**src/rtl/run_ctrl_if.sv**
```systemverilog
// Launch/halt handshake between the host-side driver and the run controller.
// The timeout signal exists only when RUN_CTRL_WATCHDOG_EN is defined.
interface run_ctrl_if #(
  parameter int PC_W  = 8,
  parameter int CNT_W = 16
);
  logic             start;
  logic [PC_W-1:0]  start_addr;
  logic             halt_instr;
  logic             run;
  logic             pc_load;
  logic [PC_W-1:0]  pc_init;
  logic             halt;
  logic             done;
  logic [CNT_W-1:0] InstrCount;
`ifdef RUN_CTRL_WATCHDOG_EN
  logic             timeout;

  modport master (
    output start, start_addr, halt_instr,
    input  run, pc_load, pc_init, halt, done, InstrCount, timeout
  );

  modport slave (
    input  start, start_addr, halt_instr,
    output run, pc_load, pc_init, halt, done, InstrCount, timeout
  );
`else
  modport master (
    output start, start_addr, halt_instr,
    input  run, pc_load, pc_init, halt, done, InstrCount
  );

  modport slave (
    input  start, start_addr, halt_instr,
    output run, pc_load, pc_init, halt, done, InstrCount
  );
`endif
endinterface

```
**src/rtl/run_ctrl.sv**
```systemverilog
// Start/halt run controller: holds the core until launched, loads the PC and
// counts executed instructions. Define RUN_CTRL_WATCHDOG_EN for the count watchdog.
module run_ctrl #(
  parameter int PC_W  = 8,
  parameter int CNT_W = 16
) (
  input logic        CLK,
  input logic        Reset,
  run_ctrl_if.slave  bus
);

  typedef enum logic [1:0] {
    IDLE = 2'd0,
    LOAD = 2'd1,
    RUN  = 2'd2,
    DONE = 2'd3
  } state_t;

  localparam logic [CNT_W-1:0] CNT_MAX = '1;

  state_t           state;
  state_t           state_next;
  logic             run_q;
  logic             pc_load_q;
  logic [PC_W-1:0]  pc_init_q;
  logic             halt_q;
  logic             done_q;
  logic [CNT_W-1:0] count_q;
  logic [CNT_W-1:0] count_inc;

  // Saturating increment: the count pins at all-ones instead of wrapping.
  assign count_inc = (count_q == CNT_MAX) ? count_q : count_q + 1'b1;

`ifdef RUN_CTRL_WATCHDOG_EN
  logic timeout_q;
  logic wd_trip;
`endif

  // NOTE: every signal written here gets a default first, so no path leaves
  // it unassigned and no latch is inferred.
  always_comb begin
    state_next = state;
`ifdef RUN_CTRL_WATCHDOG_EN
    wd_trip    = 1'b0;
`endif
    case (state)
      IDLE, DONE: if (bus.start) state_next = LOAD;
      LOAD:       if (!bus.start) state_next = RUN;
      RUN: begin
        // A relaunch wins over a coincident HALT.
        if (bus.start) begin
          state_next = LOAD;
        end else if (bus.halt_instr) begin
          state_next = DONE;
`ifdef RUN_CTRL_WATCHDOG_EN
        end else if (count_inc == CNT_MAX) begin
          state_next = DONE;
          wd_trip    = 1'b1;
`endif
        end
      end
      default:    state_next = IDLE;
    endcase
  end

  // Outputs are decoded from the next state so they are registered yet line
  // up with the state they describe.
  // NOTE: sequential state uses non-blocking assignments only, so every
  // register samples pre-edge values regardless of statement order.
  always_ff @(posedge CLK or posedge Reset) begin
    if (Reset) begin
      state     <= IDLE;
      run_q     <= 1'b0;
      pc_load_q <= 1'b0;
      pc_init_q <= '0;
      halt_q    <= 1'b1;
      done_q    <= 1'b0;
      count_q   <= '0;
`ifdef RUN_CTRL_WATCHDOG_EN
      timeout_q <= 1'b0;
`endif
    end else begin
      state     <= state_next;
      run_q     <= (state_next == RUN);
      pc_load_q <= (state_next == LOAD);
      halt_q    <= (state_next != RUN);
      done_q    <= (state_next == DONE);

      // Entering or staying in LOAD always means start is high: re-latch the
      // address so the last one before deassertion wins, and restart the count.
      if (state_next == LOAD) begin
        pc_init_q <= bus.start_addr;
        count_q   <= '0;
      end else if (state == RUN) begin
        count_q   <= count_inc;
      end

`ifdef RUN_CTRL_WATCHDOG_EN
      if (state_next == LOAD) begin
        timeout_q <= 1'b0;
      end else if (wd_trip) begin
        timeout_q <= 1'b1;
      end
`endif
    end
  end

  assign bus.run        = run_q;
  assign bus.pc_load    = pc_load_q;
  assign bus.pc_init    = pc_init_q;
  assign bus.halt       = halt_q;
  assign bus.done       = done_q;
  assign bus.InstrCount = count_q;
`ifdef RUN_CTRL_WATCHDOG_EN
  assign bus.timeout    = timeout_q;
`endif

endmodule

```
**src/flat_wrapper.sv**
```systemverilog
// flat-port wrapper written by rule: the top's interface ports become plain ports
module run_ctrl_flat 
#(
  parameter int PC_W  = 8,
  parameter int CNT_W = 16
)
  (CLK, Reset, bus_start, bus_start_addr, bus_halt_instr, bus_run, bus_pc_load, bus_pc_init, bus_halt, bus_done, bus_InstrCount);
  run_ctrl_if #(.PC_W(PC_W), .CNT_W(CNT_W)) bus_i ();
  input logic CLK;
  input logic Reset;
  input wire logic [$bits(bus_i.start)-1:0] bus_start;
  input wire logic [$bits(bus_i.start_addr)-1:0] bus_start_addr;
  input wire logic [$bits(bus_i.halt_instr)-1:0] bus_halt_instr;
  output wire logic [$bits(bus_i.run)-1:0] bus_run;
  output wire logic [$bits(bus_i.pc_load)-1:0] bus_pc_load;
  output wire logic [$bits(bus_i.pc_init)-1:0] bus_pc_init;
  output wire logic [$bits(bus_i.halt)-1:0] bus_halt;
  output wire logic [$bits(bus_i.done)-1:0] bus_done;
  output wire logic [$bits(bus_i.InstrCount)-1:0] bus_InstrCount;
  assign bus_i.start = bus_start;
  assign bus_i.start_addr = bus_start_addr;
  assign bus_i.halt_instr = bus_halt_instr;
  assign bus_run = bus_i.run;
  assign bus_pc_load = bus_i.pc_load;
  assign bus_pc_init = bus_i.pc_init;
  assign bus_halt = bus_i.halt;
  assign bus_done = bus_i.done;
  assign bus_InstrCount = bus_i.InstrCount;
  run_ctrl #(.PC_W(PC_W), .CNT_W(CNT_W)) u_core (.CLK(CLK), .Reset(Reset), .bus(bus_i));
endmodule
```
**config.mk**
```make
export PLATFORM = asap7
export DESIGN_NAME = run_ctrl_flat
export DESIGN_NICKNAME = d
export VERILOG_FILES = /design/src/rtl/run_ctrl_if.sv /design/src/rtl/run_ctrl.sv /design/src/flat_wrapper.sv
export SDC_FILE = /design/constraint.sdc
export NUM_CORES = 1
export LEC_CHECK = 0
export ABC_AREA = 1
export BUFFER_PORTS_ARGS = -buffer_cell BUFx4_ASAP7_75t_R
export CORE_UTILIZATION = 52
export CORNER = TC
export CTS_BUF_LIST = BUFx8_ASAP7_75t_R
export DETAILED_ROUTE_END_ITERATION = 8
export PLACE_DENSITY = 0.86
export SYNTH_ARGS = -nofsm -noshare
export SYNTH_HDL_FRONTEND = slang
export SYNTH_SLANG_ARGS = --single-unit
```
**constraint.sdc**
```tcl
# times in ps, capacitances in fF
create_clock -name CLK -period 270 [get_ports CLK]
set_clock_uncertainty 15 [all_clocks]
set_input_delay 13.5 -clock CLK [delete_from_list [all_inputs] [get_ports CLK]]
set_output_delay 13.5 -clock CLK [all_outputs]
set_load 10 [all_outputs]
```
# Word-level counts from Yosys, hierarchy flattened
# Cells that the tools add are included.
# totals
out_inout_bits	28
reg_bits	30
elab_cells	29
input_bits	12
# op_classes
mux	8
addsub	1
n_eq_ne	9
n_reduce_logical	4
# ops
cell	count
16-bit two-way mux	3
16-bit by 1-bit adder with 16-bit output, second input constant	1
16-bit == test, second input constant	1
2-bit == test, second input constant	4
2-bit two-way mux	4
2-bit case mux with 3 select lines	1
2-bit by 1-bit == test with 1-bit output, second input constant	2
2-bit != test, second input constant	2
2-bit logical NOT	1
2-bit AND reduction	1
2-bit nonzero test	1
2-bit OR reduction	1

# Longest topological paths before layout
# Gate-level depths: netlist of the first run.
# depth
ltp_word	6
mapped_depth	8
mapped_depth_nobuf	8

# Worst setup path after synthesis of the first run
# No wires, ideal clock.
# synth_path
path_type	register to register
from	reg u_core.count_q[0], in the netlist u_core.bus.InstrCount[0]
to	reg u_core.count_q[1], in the netlist u_core.bus.InstrCount[1]
n_path_buf	1
path_slack_ps	-4.5
t_required_ps	227.2
path_stages_with_launch	8
arrival_ps	231.8
period_less_slack_ps	274.5
setup_time_ps	27.8
cell_sequence	DFFASRHQNx1 > NOR2x2 > NAND2x2 > NOR2x2 > AOI21x1 > BUFx6f > NAND2x1 > AOI21x1
# synth_via
elab_chain_cells	4
word_cells_on_any_way	7
cone_classes	add/sub (1); eq/ne (2); mux (3); reduce/logical (1)
# synth_rtl
item	line_no	rtl
from (decl)	run_ctrl.sv:28	logic [CNT_W-1:0] count_q;
from (signal assigned)	run_ctrl.sv:95	count_q <= count_inc;
16-bit by 1-bit adder with 16-bit output	run_ctrl.sv:32	assign count_inc = (count_q == CNT_MAX) ? count_q : count_q + 1'b1;
16-bit two-way mux	run_ctrl.sv:32	
16-bit two-way mux	run_ctrl.sv:94	end else if (state == RUN) begin
16-bit two-way mux	run_ctrl.sv:91	if (state_next == LOAD) begin
# Parallel ways exist; a longest one is shown, timed or not. The select of a mux whose other input is x is not followed.
# A chain may end at the register's enable or synchronous reset.

# Final worst setup path of the first run
# layout_path
from	reg u_core.count_q[9], in the netlist u_core.bus.InstrCount[9]
to	reg u_core.count_q[7], in the netlist u_core.bus.InstrCount[7]
# layout_via
elab_chain_cells	3
# layout_rtl
item	line_no
16-bit == test	run_ctrl.sv:32
2-bit != test (no source line)	--
2-bit AND reduction (no source line)	--
# No other way between the ends.

==> results of run 1 <==
==> cell type report <==
cell class | count | area share, %
sequential | 30 | 29.91
timing repair buffer | 86 | 20.78
clock buffer | 6 | 2.761
multi-input combinational | 130 | 34.16
tap | 52 | 3.988
tie | 30 | 3.451
clock inverter | 2 | 0.3834
inverter | 39 | 4.563
==> layer usage <==
layer  global-route usage (%)  routed length [um]
M7                          0                   0
M6                          0                   0
M5                      3.203                  21
M4                      2.586                  43
M3                      19.09                 301
M2                      16.32                 178
==> logic make-up after synthesis <==
group	Yosys count
AND/OR/NAND/NOR	93
flip-flops	30
other	1
XOR/XNOR	6
AO/OA/AOI/OAI	31
buffers and inverters	43
==> power by group through the flow <==
stage / clock (W) / combinational [W] / sequential, W
after floorplan: 0 / 0.0000452 / 0.000100
after global placement: 0 / 0.0000639 / 0.0000998
after detailed placement: 0 / 0.0000645 / 0.0000998
after CTS: 0.000129 / 0.0000697 / 0.0000980
after global routing: 0.000134 / 0.0000736 / 0.0000985
final: 0.000130 / 0.0000712 / 0.0000982
==> Yosys cell counts (all sizes together) <==
cell type	instances
OAI21	4
OA211	1
AND3	1
AOI211	1
NOR3	1
AO21	9
AND2	7
XOR2	6
OA21	1
INV	39
AOI21	14
NAND2	41
DFFASRHQN	30
AO31	1
NOR2	43
BUF	4
TIEHI	1
==> worst min path at each step <==
stage                                         to  depth (start not counted)  slack [ps]            from
floorplan           u_core.bus.pc_load$_DFF_PP0_                          0         -12       bus_start
global placement    u_core.bus.pc_load$_DFF_PP0_                          1          20       bus_start
detailed placement  u_core.bus.pc_load$_DFF_PP0_                          1          19       bus_start
CTS                    u_core.state[0]$_DFF_PP0_                          4           3  bus_halt_instr
global route           u_core.state[0]$_DFF_PP0_                          4           4  bus_halt_instr
finish                 u_core.state[0]$_DFF_PP0_                          4           3  bus_halt_instr
==> through the flow <==
stage / cells / hold slack (ps) / area, um^2 / total power, W / utilization (%)
4_1_cts: 372 / 3.451 / 37.65 / 0.0002967 / 75.81
2_1_floorplan: 233 / -11.88 / 27.72 / 0.0001452 / -
3_3_place_gp: 343 / 19.56 / 34.92 / 0.0001636 / 70.32
6_report: 375 / 3.476 / 38.02 / 0.0002991 / 76.57
5_1_grt: 375 / 3.875 / 38.02 / 0.0003062 / 76.57
3_5_place_dp: 343 / 19.44 / 34.92 / 0.0001644 / 70.32
==> tightest hold or removal path, stage by stage <==
cell	delay (ps)
BUFx2	15
BUFx4	24
OAI21x1	17
NAND2x1	9
==> what timing repair did <==
action,in CTS,in global routing
hold endpoints to repair,21,0
setup endpoints to repair,0,6
resized for setup,0,1
hold buffers,21,0
setup buffers,0,3
==> sequential cells by signal, indices dropped and copies added (netlist names) <==
name                   cells
u_core.bus.halt            1
u_core.bus.run             1
u_core.bus.done            1
u_core.bus.pc_init         8
u_core.bus.InstrCount     16
u_core.bus.pc_load         1
u_core.state               2
==> flow_summary.ini, run 1 <==
[status]
status = finished, final reports clean

[global_route]
grt_pass1_wl_um = 900
grt_max_degree = 25
grt_usage_pct = 8.529
overflow = 0
grt_pass1_vias = 1983

[drt]
vias = 2025
ant_nets = 0
wl_per_cell_um = 1.453
drt_iter0_markers = 22
viasPerCell = 5.400
drc = 0
wl_um = 545
firstDrtPassIters = 4

[clock_tree]
cts_root_buffer = BUFx8
h-tree-depth = 2
path_clk_slew_ps = 15
cts_buffer_depth = 2
cts_buffers = 5
clock-sinks = 30
clk_latency_ps = 47
cts_tree = done

[synthesis]
ys_ff_latch = 30
synth.area.top_cells = DFFASRHQNx1, NAND2x1, NOR2x1
netlist_area_um2 = 26.45
yosysUniqueCellTypes = 22
synth_compound_area_share_pct = 13.29
synth_top_area_share_pct = 43.00
yosysTopAreaCell = DFFASRHQNx1
syn_avg_cell_area_um2 = 0.1296
synth-xor-area-share_pct = 3.693
synthCells = 204
synthAdderAreaFrac_pct = 0
yosys_warnings = 1
yosysSeqAreaShare_pct = 43.00
synth_comb_area_leader = simple AND/OR/NAND/NOR gates
yosys.area_share.simple_pct = 31.92

[sta]
fin_crit_ps = 263.9
max_freq_mhz = 3789
fin_crit_sh_pct = 97.75
setup_tns_ps = 0
rsz0062_at_grt = yes
worst_pin_slew_ps = 76.65
slew_headroom_pct = 76.05
finalSetupViolCount = 0
slew_viol_final = 0
hold_viol_final = 0
final.setup.worst_slack_ps = 6.065

[job]
drv_cap = 0

[setup_path]
cp_num_cells = 7
cp.arrival_ps = 276
cp_top_family = simple AND/OR/NAND/NOR gates
critPathMaxFanout = 6
reg2reg_to = u_core.bus.InstrCount[7]$_DFFE_PP0P_
critPathRequiredTime_ps = 282
crit_start = u_core.bus.InstrCount[9]$_DFFE_PP0P_
slowest_stage = DFFASRHQNx1
cpPeakStageDelay_ps = 68
reg2reg_depth = 7
crit_type = reg2reg
reg2reg_slack_ps = 6
crit_chain = NOR2x2 > NAND2x1 > NOR2x1 > AOI21x1 > BUFx6f > NAND2x1 > AOI21x1
worstSetupStartpointType = flip-flop
end_kind = flip-flop
r2r-start = u_core.bus.InstrCount[9]$_DFFE_PP0P_
crit_buf_inv = 1
crit_end = u_core.bus.InstrCount[7]$_DFFE_PP0P_

[power_and_ir_drop]
clkPwrFrac_pct = 43.4
seqPwrFrac_pct = 32.8
vdd_drop_max_mv = 2.616
p_comb_share_pct = 23.8
leakage_nw = 31.25
p_sw_w = 0.0001009
swShare_pct = 33.72
p_per_area_mw_per_mm2 = 7867
p_int_w = 0.0001982

[final_layout]
final_nets = 334
drive_above_1_share_pct = 35.91
area_growth_pct = 43.77
final_common_cell = NAND2x1
diodes = 0
multi_input_area_um2 = 12.99
layout_common_cells = NAND2x1, NOR2x1, BUFx4
ff_latch_area_um2 = 11.37
num-fill-cells = 242

[die]
num_rows = 26
dieArea_um2 = 83.38
fp.dieW_um = 9.131
initial_core_util_pct = 53.26
core-area_um2 = 49.66
num_io_pins = 40
die_height_um = 9.131

[hold_path]
hold_class = in2reg

[placement]
place_ws_ps = 1.370
io_buffer_count = 39
dp_hpwl_um = 387.5
gp_congestion = 0.5168
No activity file was read; power rests on OpenSTA's default activity.
==> run 2: changes to the inputs <==
--- a/config.mk
+++ b/config.mk
@@ -6,12 +6,13 @@
 export NUM_CORES = 1
 export LEC_CHECK = 0
 export ABC_AREA = 1
-export BUFFER_PORTS_ARGS = -buffer_cell BUFx4_ASAP7_75t_R
-export CORE_UTILIZATION = 52
+export CORE_UTILIZATION = 55
 export CORNER = TC
 export CTS_BUF_LIST = BUFx8_ASAP7_75t_R
 export DETAILED_ROUTE_END_ITERATION = 8
-export PLACE_DENSITY = 0.86
+export DONT_BUFFER_PORTS = 1
+export PLACE_DENSITY = 0.82
+export SKIP_LAST_GASP = 1
 export SYNTH_ARGS = -nofsm -noshare
 export SYNTH_HDL_FRONTEND = slang
 export SYNTH_SLANG_ARGS = --single-unit
==> run 2 against run 1 <==
  * Wire length increased by 6.2%
  * Clock power hardly changed
  * Setup slack worse by 1.3 ps
  * Critical path depth increased by 2
  * Critical path type unchanged
  * Sequential cell count stayed put
  * Non-clock buffer count fell by 4
  * Final cell count is 1.6% lower
==> flow_summary.ini, run 2 (synthesis results as in run 1) <==
[status]
status = finished, final reports clean

[clock_tree]
cts_tree = done
cts_buffer_depth = 2
clk_latency_ps = 47
cts_buffers = 5
path_clk_slew_ps = 15
clock-sinks = 30
h-tree-depth = 2
cts_root_buffer = BUFx8

[power_and_ir_drop]
clkPwrFrac_pct = 43.8
vdd_drop_max_mv = 2.863
p_int_w = 0.0001941
seqPwrFrac_pct = 33.4
p_per_area_mw_per_mm2 = 7978
power.total_w = 0.0002939
p_sw_w = 0.00009982
swShare_pct = 33.96
p_comb_share_pct = 22.8
leakage_nw = 29.49

[drt]
vias = 2052
ant_nets = 0
drc = 0
viasPerCell = 5.561
firstDrtPassIters = 4
drt_iter0_markers = 21
wl_per_cell_um = 1.569
wl_um = 579

[placement]
gp_congestion = 0.5035
io_buffer_count = 0
placed_area_um2 = 31.99
dp_hpwl_um = 378.2

[setup_path]
critPathMaxFanout = 3
r2r-start = u_core.bus.InstrCount[8]$_DFFE_PP0P_
reg2reg_to = u_core.bus.InstrCount[15]$_DFFE_PP0P_
end_kind = flip-flop
critPathRequiredTime_ps = 285
crit_type = reg2reg
cp.arrival_ps = 280
reg2reg_slack_ps = 5
worstSetupStartpointType = flip-flop
reg2reg_depth = 9

[hold_path]
hold_class = in2async

[die]
core-area_um2 = 46.29
dieArea_um2 = 79.82
num_rows = 25
initial_core_util_pct = 57.13
fp.dieW_um = 8.934
die_height_um = 8.934
num_io_pins = 40

[final_layout]
largest_reg_flops = 16
final_nets = 330
utilization_pct = 79.59
final_common_cell = BUFx2
drive_above_1_share_pct = 35.11
layout_common_cells = BUFx2, NAND2x1, NOR2x1
area_growth_pct = 39.31
diodes = 0
stdcell_area_um2 = 36.84

[sta]
worst_pin_slew_ps = 100.4
rsz0062_at_grt = yes
slew_headroom_pct = 68.63
max_freq_mhz = 3771
fin_crit_sh_pct = 98.23
slew_viol_final = 0
hold_viol_final = 0
fin_crit_ps = 265.2
finalSetupViolCount = 0

[job]
drv_cap = 0

[global_route]
grt_usage_pct = 9.599
grt_max_degree = 31
grt_use_m2_pct = 18.01
grt_pass1_wl_um = 933
gr-usage-m3_pct = 21.88
m4_usage_pct = 3.200
overflow = 0
top_usage_layer = M3
grt_pass1_vias = 1990
## run 2: cell types whose count changed in the layout (fill, tap and decap cells not counted), moves of 2 or more
cell    before  now
BUFx6f       2    4
BUFx2       21   43
BUFx3       24   35
BUFx4       39    0
INVx3        2    0
## run 2: worst max-delay path by stage
| stage | start | end | cells past startpoint |
|---|---|---|---|
| 2_1_floorplan | u_core.bus.InstrCount[0]$_DFFE_PP0P_ | u_core.bus.InstrCount[0]$_DFFE_PP0P_ | 7 |
| 3_3_place_gp | u_core.bus.InstrCount[1]$_DFFE_PP0P_ | u_core.bus.InstrCount[12]$_DFFE_PP0P_ | 7 |
| 3_5_place_dp | u_core.bus.InstrCount[1]$_DFFE_PP0P_ | u_core.bus.InstrCount[12]$_DFFE_PP0P_ | 7 |
| 4_1_cts | u_core.bus.InstrCount[0]$_DFFE_PP0P_ | u_core.bus.InstrCount[12]$_DFFE_PP0P_ | 7 |
| 5_1_grt | u_core.bus.InstrCount[1]$_DFFE_PP0P_ | u_core.bus.InstrCount[10]$_DFFE_PP0P_ | 8 |
| 6_report | u_core.bus.InstrCount[8]$_DFFE_PP0P_ | u_core.bus.InstrCount[15]$_DFFE_PP0P_ | 9 |
## run 2: cell type report
cell class                 instances  area [um^2]
clock buffer                       6        1.050
multi-input combinational        130        12.99
timing repair buffer              82        6.780
tie                               30        1.312
inverter                          39        1.735
fill                             211        9.448
clock inverter                     2       0.1458
sequential                        30        11.37
tap                               50        1.458
## run 2: worst max-delay path, cell delays in order, from the launching register on
cell and delay, ps:
DFFASRHQNx1 71, BUFx3 31, NOR2x1 19, NAND2x1 16
NOR2x1 15, NAND2x1 14, AO31x2 20, BUFx2 19
NOR2x1 9, BUFx2 18
## run 2: layer usage
metal,vias to the layer above,wire (um)
M7,-,0
M3,138,316
M2,1084,172
M1,799,-
M6,0,0
M4,31,65
M5,0,25
## run 2: power by group through the flow
stage | logic [W] | registers, W | clock network (W)
finish | 0.0000671 | 0.0000981 | 0.000129
global route | 0.0000693 | 0.0000983 | 0.000135
CTS | 0.0000645 | 0.0000980 | 0.000128
detailed placement | 0.0000482 | 0.0000998 | 0
global placement | 0.0000478 | 0.0000997 | 0
floorplan | 0.0000452 | 0.000100 | 0
## run 2: per-stage QoR
stage	TNS, ps	setup WS [ps]	hold slack, ps	std cells
after floorplan	-14.80	-3.094	-11.88	233
after global placement	0	6.175	-10.58	314
after detailed placement	-2.925	-1.762	-10.55	314
after CTS	0	0.1717	1.040	365
after global routing	-0.8455	-0.7116	1.922	369
final	0	4.788	2.605	369
## run 2: timing repair
item	4_1_cts	5_1_grt
setup buffers	0	4
resized for setup	0	1
hold endpoints to repair	60	0
hold buffers	43	0
setup endpoints to repair	0	12
==> run 3: changes to the inputs <==
--- a/config.mk
+++ b/config.mk
@@ -6,12 +6,15 @@
 export NUM_CORES = 1
 export LEC_CHECK = 0
 export ABC_AREA = 1
+export CORE_MARGIN = 2.5
 export CORE_UTILIZATION = 55
 export CORNER = TC
 export CTS_BUF_LIST = BUFx8_ASAP7_75t_R
 export DETAILED_ROUTE_END_ITERATION = 8
 export DONT_BUFFER_PORTS = 1
 export PLACE_DENSITY = 0.82
+export RECOVER_POWER = 25
+export REMOVE_ABC_BUFFERS = 1
 export SKIP_LAST_GASP = 1
 export SYNTH_ARGS = -nofsm -noshare
 export SYNTH_HDL_FRONTEND = slang
==> run 3 against run 2 <==
  * Register-to-register slack got worse by 7 ps
  * Hold slack got worse by 63 ps
  * Setup slack got worse by 7.0 ps
  * Largest power group unchanged
  * Wire length increased by 18%
  * Critical endpoint is now u_core.bus.InstrCount[0]$_DFFE_PP0P_
  * Final cell count grew 1.9%
  * Die area up 78%
  * The flow now finishes with violations (negative hold slack, negative setup slack)
  * Sequential cell count stayed put
==> flow_summary.ini, run 3 (synthesis results as in run 1) <==
[global_route]
overflow = 0
grt_pass1_wl_mm = 1.019
grt_max_degree = 30
grt_usage_pct = 5.759
grt_pass1_vias = 2022

[clock_tree]
cts_root_buffer = BUFx8
cts_buffers = 5
hold_buffers = 47
cts_buffer_depth = 2
h-tree-depth = 2
cts_tree = done
clock-sinks = 30
clk_latency_ps = 47
path_clk_slew_ps = 14

[setup_path]
crit_type = reg2reg
critPathRequiredTime_ps = 285
crit_chain = NOR2x1 > NAND2x2 > NOR2x2 > AOI21x1 > BUFx3 > XOR2x1 > NOR2x1
end_kind = flip-flop
worstSetupStartpointType = flip-flop
critPathMostFrequentCell = NOR2x1
slowest_stage = DFFASRHQNx1
critPathMaxFanout = 6
cp_top_family = simple AND/OR/NAND/NOR gates
cp.arrival_ps = 287
cpPeakStageDelay_ps = 68
crit_buf_inv = 1

[die]
initial_core_util_pct = 59.51
num_io_pins = 40
dieArea_um2 = 142.4
die_height_um = 11.93
fp.dieW_um = 11.93
core-area_um2 = 44.44
num_rows = 24

[power_and_ir_drop]
p_per_area_mw_per_mm2 = 7928
vdd_drop_max_mv = 2.944
leakage_nw = 30.43
power.total_w = 0.0002968

[sta]
hold_viol_final = 14
rsz0062_at_grt = yes
finalSetupViolCount = 1
fin_crit_sh_pct = 100.8
worst_pin_slew_ps = 101.5
slew_headroom_pct = 68.27
fin_crit_ps = 272.2
max_freq_mhz = 3673
hold_ws_ps = -60.68
slew_viol_final = 0
final.setup.worst_slack_ps = -2.224

[final_layout]
area_growth_pct = 41.57
num-fill-cells = 192
final_nets = 339
final_common_cell = BUFx2
layout_common_cells = BUFx2, BUFx3, NAND2x1
largest_reg_flops = 16
finalNonFillerCells = 376
diodes = 0
drive_above_1_share_pct = 37.50

[drt]
wl_per_cell_um = 1.816
firstDrtPassIters = 2
viasPerCell = 5.686
ant_nets = 0
drc = 0
drt_iter0_markers = 55
wl_um = 683
vias = 2138

[job]
drv_cap = 0

[placement]
dp_hpwl_um = 418.3
place_ws_ps = -3.490
dp.cells = 311
gp_congestion = 0.5226
io_buffer_count = 0

[status]
violations = negative hold slack, negative setup slack
status = complete, but fails checks

[hold_path]
hold_class = in2reg
-- run 3: cell count changes in the layout (fill, tap and decap cells not counted), sizes merged --
cell | previous run | this run
BUF | 88 | 97
-- run 3: through the flow --
stage	setup TNS, ps	util [%]	area [um^2]
4_1_cts	0	81.99	36.44
5_1_grt	-22.47	84.25	37.44
3_5_place_dp	-14.55	71.39	31.73
6_report	-2.224	84.25	37.44
3_3_place_gp	0	71.39	31.73
2_1_floorplan	-525.9	-	27.35
-- run 3: report_power, final --
part | leakage, nW | switching, W | internal (W) | total [W]
Combinational | 24.1 | 0.0000445 | 0.0000228 | 0.0000673
Clock | 1.59 | 0.0000533 | 0.0000779 | 0.000131
Sequential | 4.72 | 0.00000436 | 0.0000939 | 0.0000982
Total | 30.4 | 0.000102 | 0.000195 | 0.000297
-- run 3: per-layer routing --
layer	share of wire, %	global-route usage [%]	up-vias	routed length [um]
M7	0	0	-	0
M6	0	0	0	0
M5	5.6	1.928	0	38
M4	12	2.604	28	83
M3	53	12.98	158	364
M2	29	10.22	1134	197
M1	-	-	818	-
-- run 3: layout make-up --
cell class	instances	area [um^2]	share of cell area [%]
clock buffer	6	1.050	2.804
inverter	39	1.735	4.634
tap	48	1.400	3.738
clock inverter	2	0.1458	0.3894
tie	30	1.312	3.505
sequential	30	11.37	30.37
timing repair buffer	91	7.319	19.55
multi-input combinational	130	13.11	35.01
-- run 3: worst reg2reg max path, delay by kind of cell, from the launching register on --
kind / cells / stage delay (ps)
AND/OR/NAND/NOR: 4 / 79
AO/OA/AOI/OAI: 1 / 30
buffers and inverters: 1 / 35
XOR/XNOR: 1 / 28
flip-flops: 1 / 68
-- run 3: worst paths after layout --
path                       slack (ps)                                   end                            startpoint  depth (start not counted)
setup / recovery                   -2  u_core.bus.InstrCount[0]$_DFFE_PP0P_  u_core.bus.InstrCount[2]$_DFFE_PP0P_                          7
hold / removal                    -61          u_core.bus.pc_load$_DFF_PP0_                             bus_start                          0
setup reg to reg                   -2  u_core.bus.InstrCount[0]$_DFFE_PP0P_  u_core.bus.InstrCount[2]$_DFFE_PP0P_                          7
hold reg to reg                    61  u_core.bus.InstrCount[5]$_DFFE_PP0P_  u_core.bus.InstrCount[5]$_DFFE_PP0P_                          2
max in group asynchronous         196             u_core.bus.halt$_DFF_PP1_                                 Reset                          4
min in group asynchronous           5  u_core.bus.InstrCount[4]$_DFFE_PP0P_                                 Reset                          4
-- run 3: repair_timing --
item                       in CTS  in global routing
hold endpoints to repair       41                 14
setup buffers                   1                  9
pin swaps                       1                  7
setup endpoints to repair       6                 14
resized for setup               0                  3
